<file path="config.mk">
export PLATFORM = asap7
export DESIGN_NAME = ps2_key_tracker_flat
export DESIGN_NICKNAME = d
export VERILOG_FILES = /design/src/rtl/ps2_pkg.sv /design/src/rtl/ps2_key_tracker_if.sv /design/src/rtl/bcd_cnt2.sv /design/src/rtl/ps2_key_tracker.sv /design/src/flat_wrapper.sv
export SDC_FILE = /design/constraint.sdc
export NUM_CORES = 1
export LEC_CHECK = 0
export ABC_AREA = 1
export BUFFER_PORTS_ARGS = -buffer_cell BUFx2_ASAP7_75t_R
export CORE_MARGIN = 1
export CORE_UTILIZATION = 45
export CORNER = TC
export CTS_BUF_LIST = BUFx4_ASAP7_75t_R BUFx8_ASAP7_75t_R BUFx16f_ASAP7_75t_R
export CTS_CLUSTER_DIAMETER = 10
export DETAILED_ROUTE_END_ITERATION = 7
export PLACE_DENSITY = 0.67
export SETUP_SLACK_MARGIN = 15.0
export SLEW_MARGIN = 20
export SYNTH_ARGS = -nofsm -noshare
export SYNTH_HDL_FRONTEND = slang
export SYNTH_SLANG_ARGS = --single-unit
</file>
<file path="constraint.sdc">
# times in ps, capacitances in fF
create_clock -name clk -period 330 [get_ports clk]
set_input_delay 66 -clock clk [delete_from_list [all_inputs] [get_ports clk]]
set_output_delay 66 -clock clk [all_outputs]
set_load 0.5 [all_outputs]
</file>
<file path="src/rtl/ps2_pkg.sv">
// Shared PS/2 scan-code constants, handshake/prefix state types and a byte classifier.
// Combinational definitions only; no latency or flow control of its own.
package ps2_pkg;

   localparam logic [7:0] PS2_EXT  = 8'hE0;
   localparam logic [7:0] PS2_BRK  = 8'hF0;
   localparam logic [7:0] PS2_ERR0 = 8'h00;
   localparam logic [7:0] PS2_ERR1 = 8'hFF;

   typedef enum logic {
      IDLE,
      ACK
   } hs_state_t;

   typedef enum logic [1:0] {
      NORM,
      E0,
      F0,
      E0F0
   } pfx_state_t;

   // Overrun/error markers from the receiver; they abort any prefix sequence.
   function automatic logic is_err_code(input logic [7:0] b);
      return (b == PS2_ERR0) || (b == PS2_ERR1);
   endfunction

endpackage

</file>
<file path="src/rtl/ps2_key_tracker_if.sv">
// Receiver FIFO head: byte + non-empty flag towards the tracker, active-low pop strobe back.
// The pop strobe is low for one cycle per consumed byte; the FIFO retires its head on it.
interface ps2_key_tracker_if;
   logic [7:0] ps2_byte;
   logic       ps2_ready;
   logic       nextdata_n;

   modport master (
      output ps2_byte,
      output ps2_ready,
      input  nextdata_n
   );

   modport slave (
      input  ps2_byte,
      input  ps2_ready,
      output nextdata_n
   );
endinterface

</file>
<file path="src/rtl/bcd_cnt2.sv">
// Two-digit BCD counter, increments one cycle after inc, wraps 99 -> 00.
// No backpressure: every inc pulse is counted.
module bcd_cnt2 (
   input  logic       clk,
   input  logic       rest,
   input  logic       inc,
   output logic [7:0] q
);

   logic [7:0] r_q;

   always_ff @(posedge clk) begin
      if (rest) begin
         r_q <= 8'h00;
      end else if (inc) begin
         if (r_q == 8'h99) begin
            r_q <= 8'h00;
         end else if (r_q[3:0] == 4'd9) begin
            r_q <= {r_q[7:4] + 4'd1, 4'd0};
         end else begin
            r_q <= {r_q[7:4], r_q[3:0] + 4'd1};
         end
      end
   end

   assign q = r_q;

endmodule

</file>
<file path="src/rtl/ps2_key_tracker.sv">
// Pops PS/2 scan codes, strips E0/F0 prefixes, tracks the held key and counts presses in BCD.
// Outputs update one cycle after the byte is latched; at most one pop every two cycles.
module ps2_key_tracker
   import ps2_pkg::*;
(
   input  logic                     clk,
   input  logic                     rest,
   ps2_key_tracker_if.slave         rx,
   output logic [7:0]               key_code,
   output logic                     key_ext,
   output logic                     pressed,
   output logic                     key_event,
   output logic [7:0]               press_cnt
);

   hs_state_t  r_hs;
   pfx_state_t r_pfx;
   logic [7:0] r_byte;
   logic [7:0] r_key_code;
   logic       r_key_ext;
   logic       r_pressed;
   logic       r_key_event;

   logic       w_ack;
   logic       w_ext;
   logic       w_brk;
   logic       w_is_code;
   logic       w_match;
   logic       w_new_press;
   logic       w_release;

   assign w_ack       = (r_hs == ACK);
   assign w_ext       = (r_pfx == E0) || (r_pfx == E0F0);
   assign w_brk       = (r_pfx == F0) || (r_pfx == E0F0);
   assign w_is_code   = (r_byte != PS2_EXT) && (r_byte != PS2_BRK) && !is_err_code(r_byte);
   assign w_match     = (r_byte == r_key_code) && (w_ext == r_key_ext);
   // A make of the already-held key is typematic repeat, not a new press.
   assign w_new_press = w_ack && w_is_code && !w_brk && !(w_match && r_pressed);
   assign w_release   = w_ack && w_is_code && w_brk && w_match;

   always_ff @(posedge clk) begin
      if (rest) begin
         r_hs        <= IDLE;
         r_pfx       <= NORM;
         r_byte      <= 8'h00;
         r_key_code  <= 8'h00;
         r_key_ext   <= 1'b0;
         r_pressed   <= 1'b0;
         r_key_event <= 1'b0;
      end else begin
         r_key_event <= w_new_press;
         if (w_new_press) begin
            r_key_code <= r_byte;
            r_key_ext  <= w_ext;
            r_pressed  <= 1'b1;
         end else if (w_release) begin
            r_pressed  <= 1'b0;
         end

         case (r_hs)
            IDLE: begin
               if (rx.ps2_ready) begin
                  r_byte <= rx.ps2_byte;
                  r_hs   <= ACK;
               end
            end
            ACK: begin
               r_hs <= IDLE;
               if (r_byte == PS2_EXT) begin
                  r_pfx <= E0;
               end else if (r_byte == PS2_BRK) begin
                  if (r_pfx == NORM) begin
                     r_pfx <= F0;
                  end else if (r_pfx == E0) begin
                     r_pfx <= E0F0;
                  end
               end else begin
                  r_pfx <= NORM;
               end
            end
            default: r_hs <= IDLE;
         endcase
      end
   end

   assign rx.nextdata_n = !w_ack;
   assign key_code      = r_key_code;
   assign key_ext       = r_key_ext;
   assign pressed       = r_pressed;
   assign key_event     = r_key_event;

   bcd_cnt2 u_press_cnt (
      .clk  (clk),
      .rest (rest),
      .inc  (w_new_press),
      .q    (press_cnt)
   );

endmodule

</file>
<file path="src/flat_wrapper.sv">
// flat-port wrapper written by rule: the top's interface ports become plain ports
module ps2_key_tracker_flat import ps2_pkg::*;
  (clk, rest, key_code, key_ext, pressed, key_event, press_cnt, rx_ps2_byte, rx_ps2_ready, rx_nextdata_n);
  ps2_key_tracker_if rx_i ();
  input  logic clk;
  input  logic rest;
  output logic [7:0] key_code;
  output logic key_ext;
  output logic pressed;
  output logic key_event;
  output logic [7:0] press_cnt;
  input wire logic [$bits(rx_i.ps2_byte)-1:0] rx_ps2_byte;
  input wire logic [$bits(rx_i.ps2_ready)-1:0] rx_ps2_ready;
  output wire logic [$bits(rx_i.nextdata_n)-1:0] rx_nextdata_n;
  assign rx_i.ps2_byte = rx_ps2_byte;
  assign rx_i.ps2_ready = rx_ps2_ready;
  assign rx_nextdata_n = rx_i.nextdata_n;
  ps2_key_tracker u_core (.clk(clk), .rest(rest), .rx(rx_i), .key_code(key_code), .key_ext(key_ext), .pressed(pressed), .key_event(key_event), .press_cnt(press_cnt));
endmodule
</file>
======== Word level (Yosys, flattened, before mapping) ========
Cells that the tools add are included.
W data, S select, Z words.
storage, ports and cells
  bits in registers ....................... 30
  logic and storage cells ................. 58
operators by class
  bitwise operators ....................... 1
  reductions and logical operators ........ 23
  add/sub/neg operators ................... 2
  mux-type cells .......................... 10
  equal/unequal tests ..................... 13
operators with widths
  operator               count
  $eq A8 B8 Y1 const B   4
  $mux W8                2
  $ne A8 B8 Y1 const B   2
  $logic_and A1 B1 Y1    9
  $add A4 B1 Y4 const B  2
  $eq A8 B8 Y1           1
  $logic_not A8 Y1       1
  $mux W2                4
  $reduce_and A2 Y1      3
  $eq A2 B2 Y1 const B   2
  $eq A4 B4 Y1 const B   1
  $logic_not A1 Y1       4
  $ne A4 B2 Y1 const B   1
  $reduce_bool A2 Y1     2
  $logic_or A1 B1 Y1     3
  $mux W1                3
  $eq A2 B1 Y1 const B   1
  $logic_not A2 Y1       1
  $pmux W1 S2            1
  $eq A1 B1 Y1           1
  $not A1 Y1             1

======== Logic depth before layout (Yosys ltp) ========
Gate-level depths: netlist of the first run.
  depth after elaboration ................. 9
  depth in mapped cells ................... 11
  gate-level depth less buffers ........... 9

======== Hierarchy ========
A second synthesis of the first run with hierarchy kept.
second synthesis, totals
  cell total of the unflattened synthesis .. 216
  area, all modules ....................... 29.510 um^2
modules (own cells, without submodules)
  module           area an instance (um^2)  seq. area each (um^2)  instances  cells each
  ps2_key_tracker  21.695                   6.415                  1          158
  bcd_cnt2         7.815                    2.333                  1          58

======== Worst setup path after synthesis of the first run ========
Ideal clock, no wire load.
  path type ............................... flip-flop to flip-flop
  start ................................... register u_core.r_byte[2]
  end ..................................... register u_core.r_key_ext, in the netlist u_core.key_ext
  setup slack ............................. 45.8 ps
  cell stages (with the launch flop) ...... 12
  data arrival time ....................... 264.0 ps
  library setup time ...................... 20.2 ps
  path through ............................ DFFHQNx1 -> BUFx6f -> NAND2x2 -> INVx3 -> NAND2x2 -> OAI21x1 -> INVx3 -> NAND3x2 -> NOR2x2 -> BUFx12f -> NAND2x1 -> AND3x2
between the ends
  longest elaborated chain between the ends .. 7
  elaborated cells on any way between the ends .. 15
  those cells by class .................... 4 x eq/ne; 11 x reduce/logical
ends and longest elaborated chain
  element                                           line                   text
  start, declared                                   ps2_key_tracker.sv:18  logic [7:0] r_byte;
  start signal, assigned                            ps2_key_tracker.sv:63  r_byte <= rx.ps2_byte;
  $eq A8 B8 Y1 or $logic_not A8 Y1 (tied branches)  ps2_pkg.sv:24          return (b == PS2_ERR0) || (b == PS2_ERR1);
  $logic_or A1 B1 Y1                                ps2_pkg.sv:24
  $logic_not A1 Y1                                  ps2_key_tracker.sv:35  assign w_is_code = (r_byte != PS2_EXT) && (r_byte != PS2_BRK) && !is_err_code(r_byte);
  $logic_and A1 B1 Y1                               ps2_key_tracker.sv:35
  $logic_and A1 B1 Y1 (2 in a row)                  ps2_key_tracker.sv:38  assign w_new_press = w_ack && w_is_code && !w_brk && !(w_match && r_pressed);
  $logic_and A1 B1 Y1 (*)                           ps2_key_tracker.sv:38
  end signal, assigned                              ps2_key_tracker.sv:54  r_key_ext <= w_ext;
  end, declared                                     ps2_key_tracker.sv:20  logic r_key_ext;
Every way passes the cells marked *; elsewhere a longest branch is shown, timed or not.
A chain may end at the register's enable or synchronous reset.

======== Final worst setup path of the first run ========
  start ................................... register u_core.r_byte[3]
  end ..................................... register u_core.u_press_cnt.r_q[0], in the netlist u_core.u_press_cnt.q[0]
between the ends
  longest elaborated chain between the ends .. 7
  elaborated cells on any way between the ends .. 15
  those cells by class .................... 4 x eq/ne; 11 x reduce/logical
ends and longest elaborated chain
  element                                           line                   text
  $eq A8 B8 Y1 or $logic_not A8 Y1 (tied branches)  ps2_pkg.sv:24
  $logic_or A1 B1 Y1                                ps2_pkg.sv:24
  $logic_not A1 Y1                                  ps2_key_tracker.sv:35
  $logic_and A1 B1 Y1                               ps2_key_tracker.sv:35
  $logic_and A1 B1 Y1 (2 in a row)                  ps2_key_tracker.sv:38
  $logic_and A1 B1 Y1 (*)                           ps2_key_tracker.sv:38
  end signal, assigned                              bcd_cnt2.sv:19         r_q <= {r_q[7:4] + 4'd1, 4'd0};
  end signal, assigned                              bcd_cnt2.sv:21         r_q <= {r_q[7:4], r_q[3:0] + 4'd1};
  end, declared                                     bcd_cnt2.sv:10         logic [7:0] r_q;
Marked as above.

==> metrics, run 1 <==
status completed; Simple-Gate Fraction of Synth Area 36.0%; post-placement cell area 31.5 sq um; Critical Path AT 349 ps; syn nets 231; worst reg2reg path depth 10; area leader, netlist DFFHQNx1; slowest stage delay, CP 74 ps; syn avg cell area 0.129 sq um; Critical Path RT 372 ps; Setup Viol. Count Final 0; Slew Viols, Final 0; CTS H-Tree Depth 2; nets 265; Max clock buf depth 2; family with the most delay on the worst path simple AND/OR/NAND/NOR gates; Sink Count 30; WHS Endpoint u_core.r_byte[4]; synthesized flop and latch total 30; flop-to-flop setup slack 23 ps; remaining global-route overflow 0; clock tree root buffer cell BUFx4; die area 99.0 sq um; initial DRC count 28; die span in y 9.95 um; Final Hold Viols 0; final worst-path cycle share 93.0%; Mapped Cells 220; async set-reset flop share out of synthesis 0%; clk slew on worst S/H paths 20 ps; Fmax 3260 MHz; core area 61.7 sq um; Detail Route Antenna Nets 0; RSZ-0062 raised after global routing yes; synth warn 1; Worst-Skew Late Latency 54 ps; Synth top cells by count NAND2x1, DFFHQNx1, INVx1, NOR2x1, XOR2x2; Post-Route Setup TNS 0 ps; Max-Cap Viols 0; vias per cell 5.65; worst-margin pin slew 144 ps; Area Growth Syn to Fin 13.6%; hold depth 2; DP HPWL 334 um; post-synthesis sequential area ratio 30.7%; CP Buf/Inv Count 2; CP Max Fanout 16; Hold Startpoint rx_ps2_byte[4]; DRC errors left 0; TritonCTS clock tree done; first-pass GRT wire length 719 um; final wirelength 421 um; CP Capture Type register; critical-path cell list BUFx3 -> NOR2x1 -> NAND2x1 -> NOR2x2 -> INVx2 -> NAND2x2 -> NOR3x2 -> NAND2x2 -> XOR2x2 -> NOR2x1; critical path class reg2reg; most frequent cell after synthesis NAND2x1; largest cells by area after synthesis DFFHQNx1, NAND2x1, NOR2x1; Pre-Repair DR Iteration Count 2; adder-cell share of the synthesized area 0%; Layout Cell Area excl Fill 32.3 sq um; vias in the first global route 1,695; Min Clock Period, post-route 307 ps; CTS buffer count 5; Antenna diodes 0; top_reg_cell synth DFFHQNx1; Core Rows 29; I/O pin count 31; layout cell share with drive strength beyond 1 40.8%; reg-to-reg startpoint u_core.r_byte[3]; Netlist cell types 30; Routed wire per std cell 1.35 um; Netlist Area Pre-Place 28.5 sq um; Max-Slew Margin vs Limit 55.0%; main combinational cell family by area after synthesis simple AND/OR/NAND/NOR gates; quantity of hold-fixing buffers added after cts 0; RR Endpoint u_core.u_press_cnt.q[0]; PortBufs 30; post-CTS setup buffer count 0; Worst path slowest cell DFFHQNx1; routability cong. 0.512; largest net degree at the start of global routing 21; CP Launch Type register; Clock Skew 3.29 ps; Die Wd 9.95 um; Max VDD drop 1.69 mV; initial core utilization 46.1%; routed vias 1,768; post-synthesis xor/xnor area fraction 9.02%; P_leak 27.4 nW; number of gates resized after CTS 0; compound-gate portion of the synthesized area 12.2%; Tot GR Track Use 5.74%; Power Density 8450 nW/um^2; worst hold path class in2reg; Synth top area share 30.7%
==> placed cells by master (no fill, tap or decap), drive strengths merged <==
cell    count
BUF        49
NAND2      40
INV        33
DFFHQN     30
NOR2       28
AND3       13
XOR2       12
OA211       9
NAND3       9
AOI21       8
OAI21       7
OA21        5
XNOR2       4
AO21        2
AND2        2
NOR3        2
OR3         1
OR4         1
==> how the worst max path moves through the flow <==
stage,slack [ps],to,cells past startpoint,start
2_1_floorplan,46,u_core.key_ext,11,u_core.r_byte[2]
3_3_place_gp,21,u_core.u_press_cnt.q[0],9,u_core.r_byte[5]
3_5_place_dp,19,u_core.u_press_cnt.q[0],9,u_core.r_byte[5]
4_1_cts,22,u_core.u_press_cnt.q[0],10,u_core.r_byte[3]
5_1_grt,9,u_core.u_press_cnt.q[0],10,u_core.r_byte[3]
6_report,23,u_core.u_press_cnt.q[0],10,u_core.r_byte[3]
==> stage by stage <==
stage / instances / power, mW / utilization (%) / hold slack, ps / setup slack (ps)
after global routing: 313 / 0.282 / 52.4 / 36.5 / 9.43
after detailed placement: 305 / 0.198 / 51.0 / 71.8 / 18.8
final: 313 / 0.273 / 52.4 / 38.9 / 23.1
after CTS: 313 / 0.275 / 52.3 / 41.1 / 22.1
after global placement: 305 / 0.197 / 51.0 / 72.2 / 20.8
after floorplan: 220 / 0.191 / - / 68.3 / 45.8
==> logic make-up (layout without fill, tap and decap cells) <==
| logic type | count (synthesis) | after routing |
|---|---|---|
| AO/OA/AOI/OAI | 31 | 31 |
| AND/OR/NAND/NOR | 96 | 96 |
| buffers and inverters | 47 | 82 |
| XOR/XNOR | 16 | 16 |
| flip-flops | 30 | 30 |
==> sequential cells by signal, indices dropped and copies added (netlist names) <==
| name | cells |
|---|---|
| u_core.key_code | 8 |
| u_core.r_byte | 8 |
| u_core.u_press_cnt.q | 8 |
| u_core.r_pfx | 2 |
| u_core.key_event | 1 |
| u_core.key_ext | 1 |
| u_core.pressed | 1 |
| u_core.r_hs | 1 |
==> power by group <==
group	internal, mW	switching, mW	total, mW	leakage (nW)
registers	0.116	0.00923	0.125	6.80
clock network	0.0434	0.0368	0.0802	1.01
logic	0.0326	0.0352	0.0679	19.6
==> worst register-to-register path, delay by kind of cell, from the launching register on <==
| kind | cells | stage delay, ps |
|---|---|---|
| AND/OR/NAND/NOR | 7 | 137 |
| flip-flops | 1 | 74 |
| XOR/XNOR | 1 | 42 |
| buffers and inverters | 2 | 43 |
==> layer usage <==
layer | vias up | track usage, % | wire length, um
M7 | - | 0 | 0
M6 | 0 | 0 | 0
M5 | 0 | 2.85 | 21
M4 | 23 | 2.48 | 29
M3 | 57 | 10.3 | 192
M2 | 944 | 12.6 | 179
M1 | 744 | - | -
==> final cells by class <==
class                   instances  area (sq um)
well taps                      58          1.69
repair buffers                 42          3.24
flip-flops and latches         30          8.78
multi-input cells             143          16.3
inverters                      32          1.49
clock inverters                 1        0.0583
clock buffers                   7         0.787
fillers                       353          29.4
No activity file was read; power rests on OpenSTA's default activity.
==> run 2, diff against run 1 <==
- RECOVER_POWER: default -> 50
==> metrics, run 2 (same netlist as run 1, synthesis figures left out) <==
routed length on M2 179 um (unchanged); Worst path slowest cell DFFHQNx1; Critical Path RT 372 ps (about the same); I/O pin count 31 (unchanged); routability cong. 0.512 (unchanged); Final WS setup 22.8 ps (-0.370 ps); worst-margin pin slew 144 ps (-0.220 ps); Antenna diodes 0 (unchanged); nets 265 (unchanged); Max clock buf depth 2 (unchanged); Die Wd 9.95 um (unchanged); Tot GR Track Use 5.74% (unchanged); post-CTS setup buffer count 0 (unchanged); Critical Path AT 350 ps (about the same); CP Launch Type register; DP HPWL 334 um (unchanged); final wirelength 422 um (+0.24%); Max-Cap Viols 0 (unchanged); final worst-path cycle share 93.1% (+0.11 points); P_leak 27.3 nW (-0.40%); Area Growth Syn to Fin 13.4%; initial DRC count 28 (unchanged); hold slack 38.9 ps (-0.00100 ps); vias in the first global route 1,695 (unchanged); pre-CTS setup slack 18.8 ps (unchanged); layout cell share with drive strength beyond 1 40.0% (-0.78 points); slowest stage delay, CP 74 ps (about the same); Sink Count 30 (unchanged); routed vias 1,770 (+0.11%); Max-Slew Margin vs Limit 55.0% (+0.069 points); Setup Viol. Count Final 0 (unchanged); fin cells 313 (unchanged); die span in y 9.95 um (unchanged); M4 wire len 29 um (unchanged); most common cell after layout, fill and taps aside NAND2x1; DR top layer M5; RSZ-0062 raised after global routing yes; Final Hold Viols 0 (unchanged); Max VDD drop 1.69 mV (about the same); Slew Viols, Final 0 (unchanged); TritonCTS clock tree done; remaining global-route overflow 0 (unchanged); Routed wire per std cell 1.35 um (+0.24%); Min Clock Period, post-route 307 ps (+0.369 ps); CTS buffer count 5 (unchanged); largest net degree at the start of global routing 21 (unchanged); M3 routed WL 192 um (unchanged); first-pass GRT wire length 719 um (unchanged); DRC errors left 0 (unchanged); Fmax 3250 MHz (-0.12%); commonest non-fill, non-tap cells in the layout NAND2x1, BUFx2, DFFHQNx1, INVx1, NOR2x1; clock tree root buffer cell BUFx4; core area 61.7 sq um (unchanged); critical path class reg2reg; initial core utilization 46.1% (unchanged); clk slew on worst S/H paths 20 ps (about the same); Power Density 8460 nW/um^2 (+0.16%); CTS H-Tree Depth 2 (unchanged); Post-Route Setup TNS 0 ps (unchanged); status completed; die area 99.0 sq um (unchanged); CP Max Fanout 16 (unchanged); Placed Cells incl. Taps 305 (unchanged); Clock Skew 3.29 ps (+0.0000700 ps); Detail Route Antenna Nets 0 (unchanged); critical-path cell list BUFx3 -> NOR2x1 -> NAND2x1 -> NOR2x2 -> INVx2 -> NAND2x2 -> NOR3x2 -> NAND2x2 -> XOR2x2 -> NOR2x1; CP Capture Type register; worst hold path class in2reg; Core Rows 29 (unchanged); quantity of hold-fixing buffers added after cts 0 (unchanged); PortBufs 30 (unchanged); Worst-Skew Late Latency 54 ps (about the same); vias per cell 5.65 (+0.11%); Pre-Repair DR Iteration Count 2 (unchanged)
[run 2: report_power, final]
| group | total (mW) | leakage [nW] | switching (mW) | internal, mW |
|---|---|---|---|---|
| clock network | 0.0802 | 1.01 | 0.0368 | 0.0434 |
| logic | 0.0678 | 19.6 | 0.0351 | 0.0326 |
| registers | 0.125 | 6.75 | 0.00924 | 0.116 |
| total | 0.273 | 27.3 | 0.0811 | 0.192 |
[run 2: critical path, delay by kind of cell, from the launching register on]
kind / cells / cell delay [ps]
simple gates: 7 / 136
flops: 1 / 74
buf+inv: 2 / 42
xor+xnor: 1 / 40
[run 2: cell type report]
| type | instances | area (sq um) |
|---|---|---|
| clock buffers | 7 | 0.787 |
| multi-input cells | 143 | 16.2 |
| flip-flops and latches | 30 | 8.76 |
| inverters | 32 | 1.49 |
| clock inverters | 1 | 0.0583 |
| fillers | 355 | 29.5 |
| repair buffers | 42 | 3.24 |
| well taps | 58 | 1.69 |
[run 2: routing by layer]
layer	GRT usage [%]	vias up
M5	2.85	0
M4	2.48	23
M1	-	744
M6	0	0
M7	0	-
M2	12.6	946
M3	10.3	57
[run 2: path summary, 6_finish.rpt]
check,startpoint,cells after the start,slack [ps],endpoint
min,rx_ps2_byte[4],2,39,u_core.r_byte[4]
max reg2reg,u_core.r_byte[3],10,23,u_core.u_press_cnt.q[0]
min reg2reg,u_core.r_pfx[0],2,70,u_core.key_ext
max,u_core.r_byte[3],10,23,u_core.u_press_cnt.q[0]
[run 2: through the flow]
step	util (%)	total power, mW	instance area, sq um
6_report	52.3	0.273	32.3
3_3_place_gp	51.0	0.197	31.5
3_5_place_dp	51.0	0.198	31.5
5_1_grt	52.3	0.281	32.3
4_1_cts	52.3	0.275	32.3
2_1_floorplan	-	0.191	28.5
[run 2: what timing repair did]
item,in CTS,in global routing
endpoints found under the hold margin,0,0
setup endpoints to repair,0,6
gates resized for setup,0,2
==> run 3, diff against run 2 <==
- PLACE_DENSITY: 0.67 -> 0.69
- clock period: 330 -> 272 ps (I/O delays scaled with it)
==> metrics, run 3 (same netlist as run 1, synthesis figures left out) <==
Max VDD drop 2.19 mV (+29%); combinational power share 31.8% (+7.0 points); Max-Cap Viols 0 (unchanged); worst reg2reg path depth 9 (-1); Placed Cells incl. Taps 340 (+11%); CP Capture Type register; Fmax 3650 MHz (+12%); fin cells 358 (+14%); initial DRC count 16 (-43%); Setup Viol. Count Final 9 (+9); Power Density 9650 nW/um^2 (+14%); CTS buffer count 5 (unchanged); critical path class reg2reg; Area Growth Syn to Fin 31.5%; Critical Path AT 317 ps (-33 ps); remaining global-route overflow 0 (unchanged); status finished with violations; CP Launch Type register; Core Rows 29 (unchanged); CTS H-Tree Depth 2 (unchanged); TritonCTS clock tree done; commonest non-fill, non-tap cells in the layout BUFx3, NAND2x1, BUFx2, INVx1, DFFHQNx1; WP depth 9 (-1); largest net degree at the start of global routing 18 (-14%); cell internal pwr 255 uW (+33%); nets 310 (+17%); Worst path slowest cell DFFHQNx1; slowest stage delay, CP 59 ps (-15 ps); Min Clock Period, post-route 274 ps (-33.0 ps); routed length on M2 192 um (+7.3%); final worst-path cycle share 101% (+7.7 points); I/O pin count 31 (unchanged); Antenna diodes 0 (unchanged); Final Hold Viols 0 (unchanged); clk slew on worst S/H paths 20 ps (about the same); PortBufs 30 (unchanged); die area 99.0 sq um (unchanged); Tot GR Track Use 6.15% (+0.41 points); Routed wire per std cell 1.26 um (-6.4%); clock tree root buffer cell BUFx4; worst-margin pin slew 143 ps (-0.777 ps); Max clock buf depth 2 (unchanged); Pwr Total 361 uW (+32%); initial core utilization 46.1% (unchanged); violated checks negative setup slack; Detail Route Antenna Nets 0 (unchanged); Slew Viols, Final 0 (unchanged); Critical Path RT 315 ps (-58 ps); sw frac 29.4% (-0.31 points); die span in y 9.95 um (unchanged); vias in the first global route 1,845 (+8.8%); Sink Count 30 (unchanged); DP HPWL 354 um (+6.1%); sequential power share 41.3% (-4.5 points); routed vias 1,897 (+7.2%); first-pass GRT wire length 776 um (+7.9%); layout cell share with drive strength beyond 1 53.3% (+13 points); Worst-Skew Late Latency 54 ps (about the same); M3 routed WL 217 um (+13%); vias per cell 5.30 (-6.3%); Die Wd 9.95 um (unchanged); CP endpoint u_core.key_ext; Fillers 331 (-6.8%); Clock Skew 2.92 ps (-0.373 ps); final wirelength 452 um (+7.1%); worst hold path class in2reg; reg-to-reg startpoint u_core.r_byte[5]; RSZ-0062 raised after global routing yes; Top cell by count, worst path BUFx6f; RR Endpoint u_core.key_ext; P_leak 36.4 nW (+33%); M4 wire len 23 um (-21%); routability cong. 0.541 (+5.7%); area of the multi-input gates 16.8 sq um (+3.7%); worst setup path startpoint u_core.r_byte[5]; Max-Slew Margin vs Limit 55.3% (+0.24 points); area taken by flip-flops and latches 8.81 sq um (+0.50%); most common cell after layout, fill and taps aside BUFx3; core area 61.7 sq um (unchanged); CP Buf/Inv Count 2 (unchanged); flop-to-flop setup slack -2 ps (-25 ps); family with the most delay on the worst path simple AND/OR/NAND/NOR gates; clock network fraction of design power 26.9% (-2.5 points); DRC errors left 0 (unchanged); Final WS setup -2.25 ps (-25.0 ps); Pre-Repair DR Iteration Count 4 (+2); critical-path cell list BUFx6f -> XNOR2x2 -> NAND3x1 -> NOR2x2 -> NAND3x2 -> NAND2x2 -> BUFx6f -> NAND2x1 -> AND3x2; sw power 106 uW (+31%); CP Max Fanout 6 (-10)
[run 3: stage by stage]
step                      setup slack (ps)  TNS (ps)  area, sq um  utilization, %  hold WS [ps]
final                                -2.25     -12.3         37.4            60.6          28.4
after floorplan                      -9.96     -41.3         28.6               -          68.8
after CTS                            -4.55     -34.1         36.8            59.7          27.4
after global routing                 -12.8      -156         37.4            60.6          26.1
after global placement               -10.7      -113         35.1            56.9          75.0
after detailed placement             -12.9      -144         35.1            56.9          76.2
[run 3: final cells by class]
cell class	instances	share of cell area, %
Inverter	32	4.01
Timing Repair Buffer	87	20.7
Tap cell	58	4.52
Clock inverter	1	0.156
Multi-Input combinational cell	143	45.0
Clock buffer	7	2.10
Sequential cell	30	23.5
[run 3: layer usage]
metal | global-route usage, % | vias to the layer above | part of all wire [%]
M1 | - | 834 | -
M4 | 2.52 | 22 | 5.1
M5 | 2.67 | 0 | 4.0
M3 | 11.9 | 48 | 48
M7 | 0 | - | 0
M6 | 0 | 0 | 0
M2 | 13.0 | 993 | 42
[run 3: what timing repair did]
item | CTS | global route
pin swaps | 6 | 9
hold buffers | 0 | 0
setup buffers | 5 | 5
resized for setup | 11 | 3
endpoints found under the setup margin | 17 | 18
[run 3: power groups by stage]
stage	Clock (mW)	Sequential (mW)	Combinational [mW]
detailed placement	0	0.154	0.105
CTS	0.0986	0.149	0.111
global placement	0	0.154	0.105
finish	0.0972	0.149	0.115
floorplan	0	0.152	0.0804
global route	0.102	0.150	0.120
[run 3: worst min-delay path by stage]
stage	start	endpoint	slack [ps]	depth (start not counted)
2_1_floorplan	u_core.key_code[1]	u_core.key_code[1]	69	2
3_3_place_gp	u_core.pressed	u_core.pressed	75	2
3_5_place_dp	u_core.pressed	u_core.pressed	76	2
4_1_cts	rx_ps2_byte[7]	u_core.r_byte[7]	27	2
5_1_grt	rx_ps2_byte[7]	u_core.r_byte[7]	26	2
6_report	rx_ps2_byte[7]	u_core.r_byte[7]	28	2
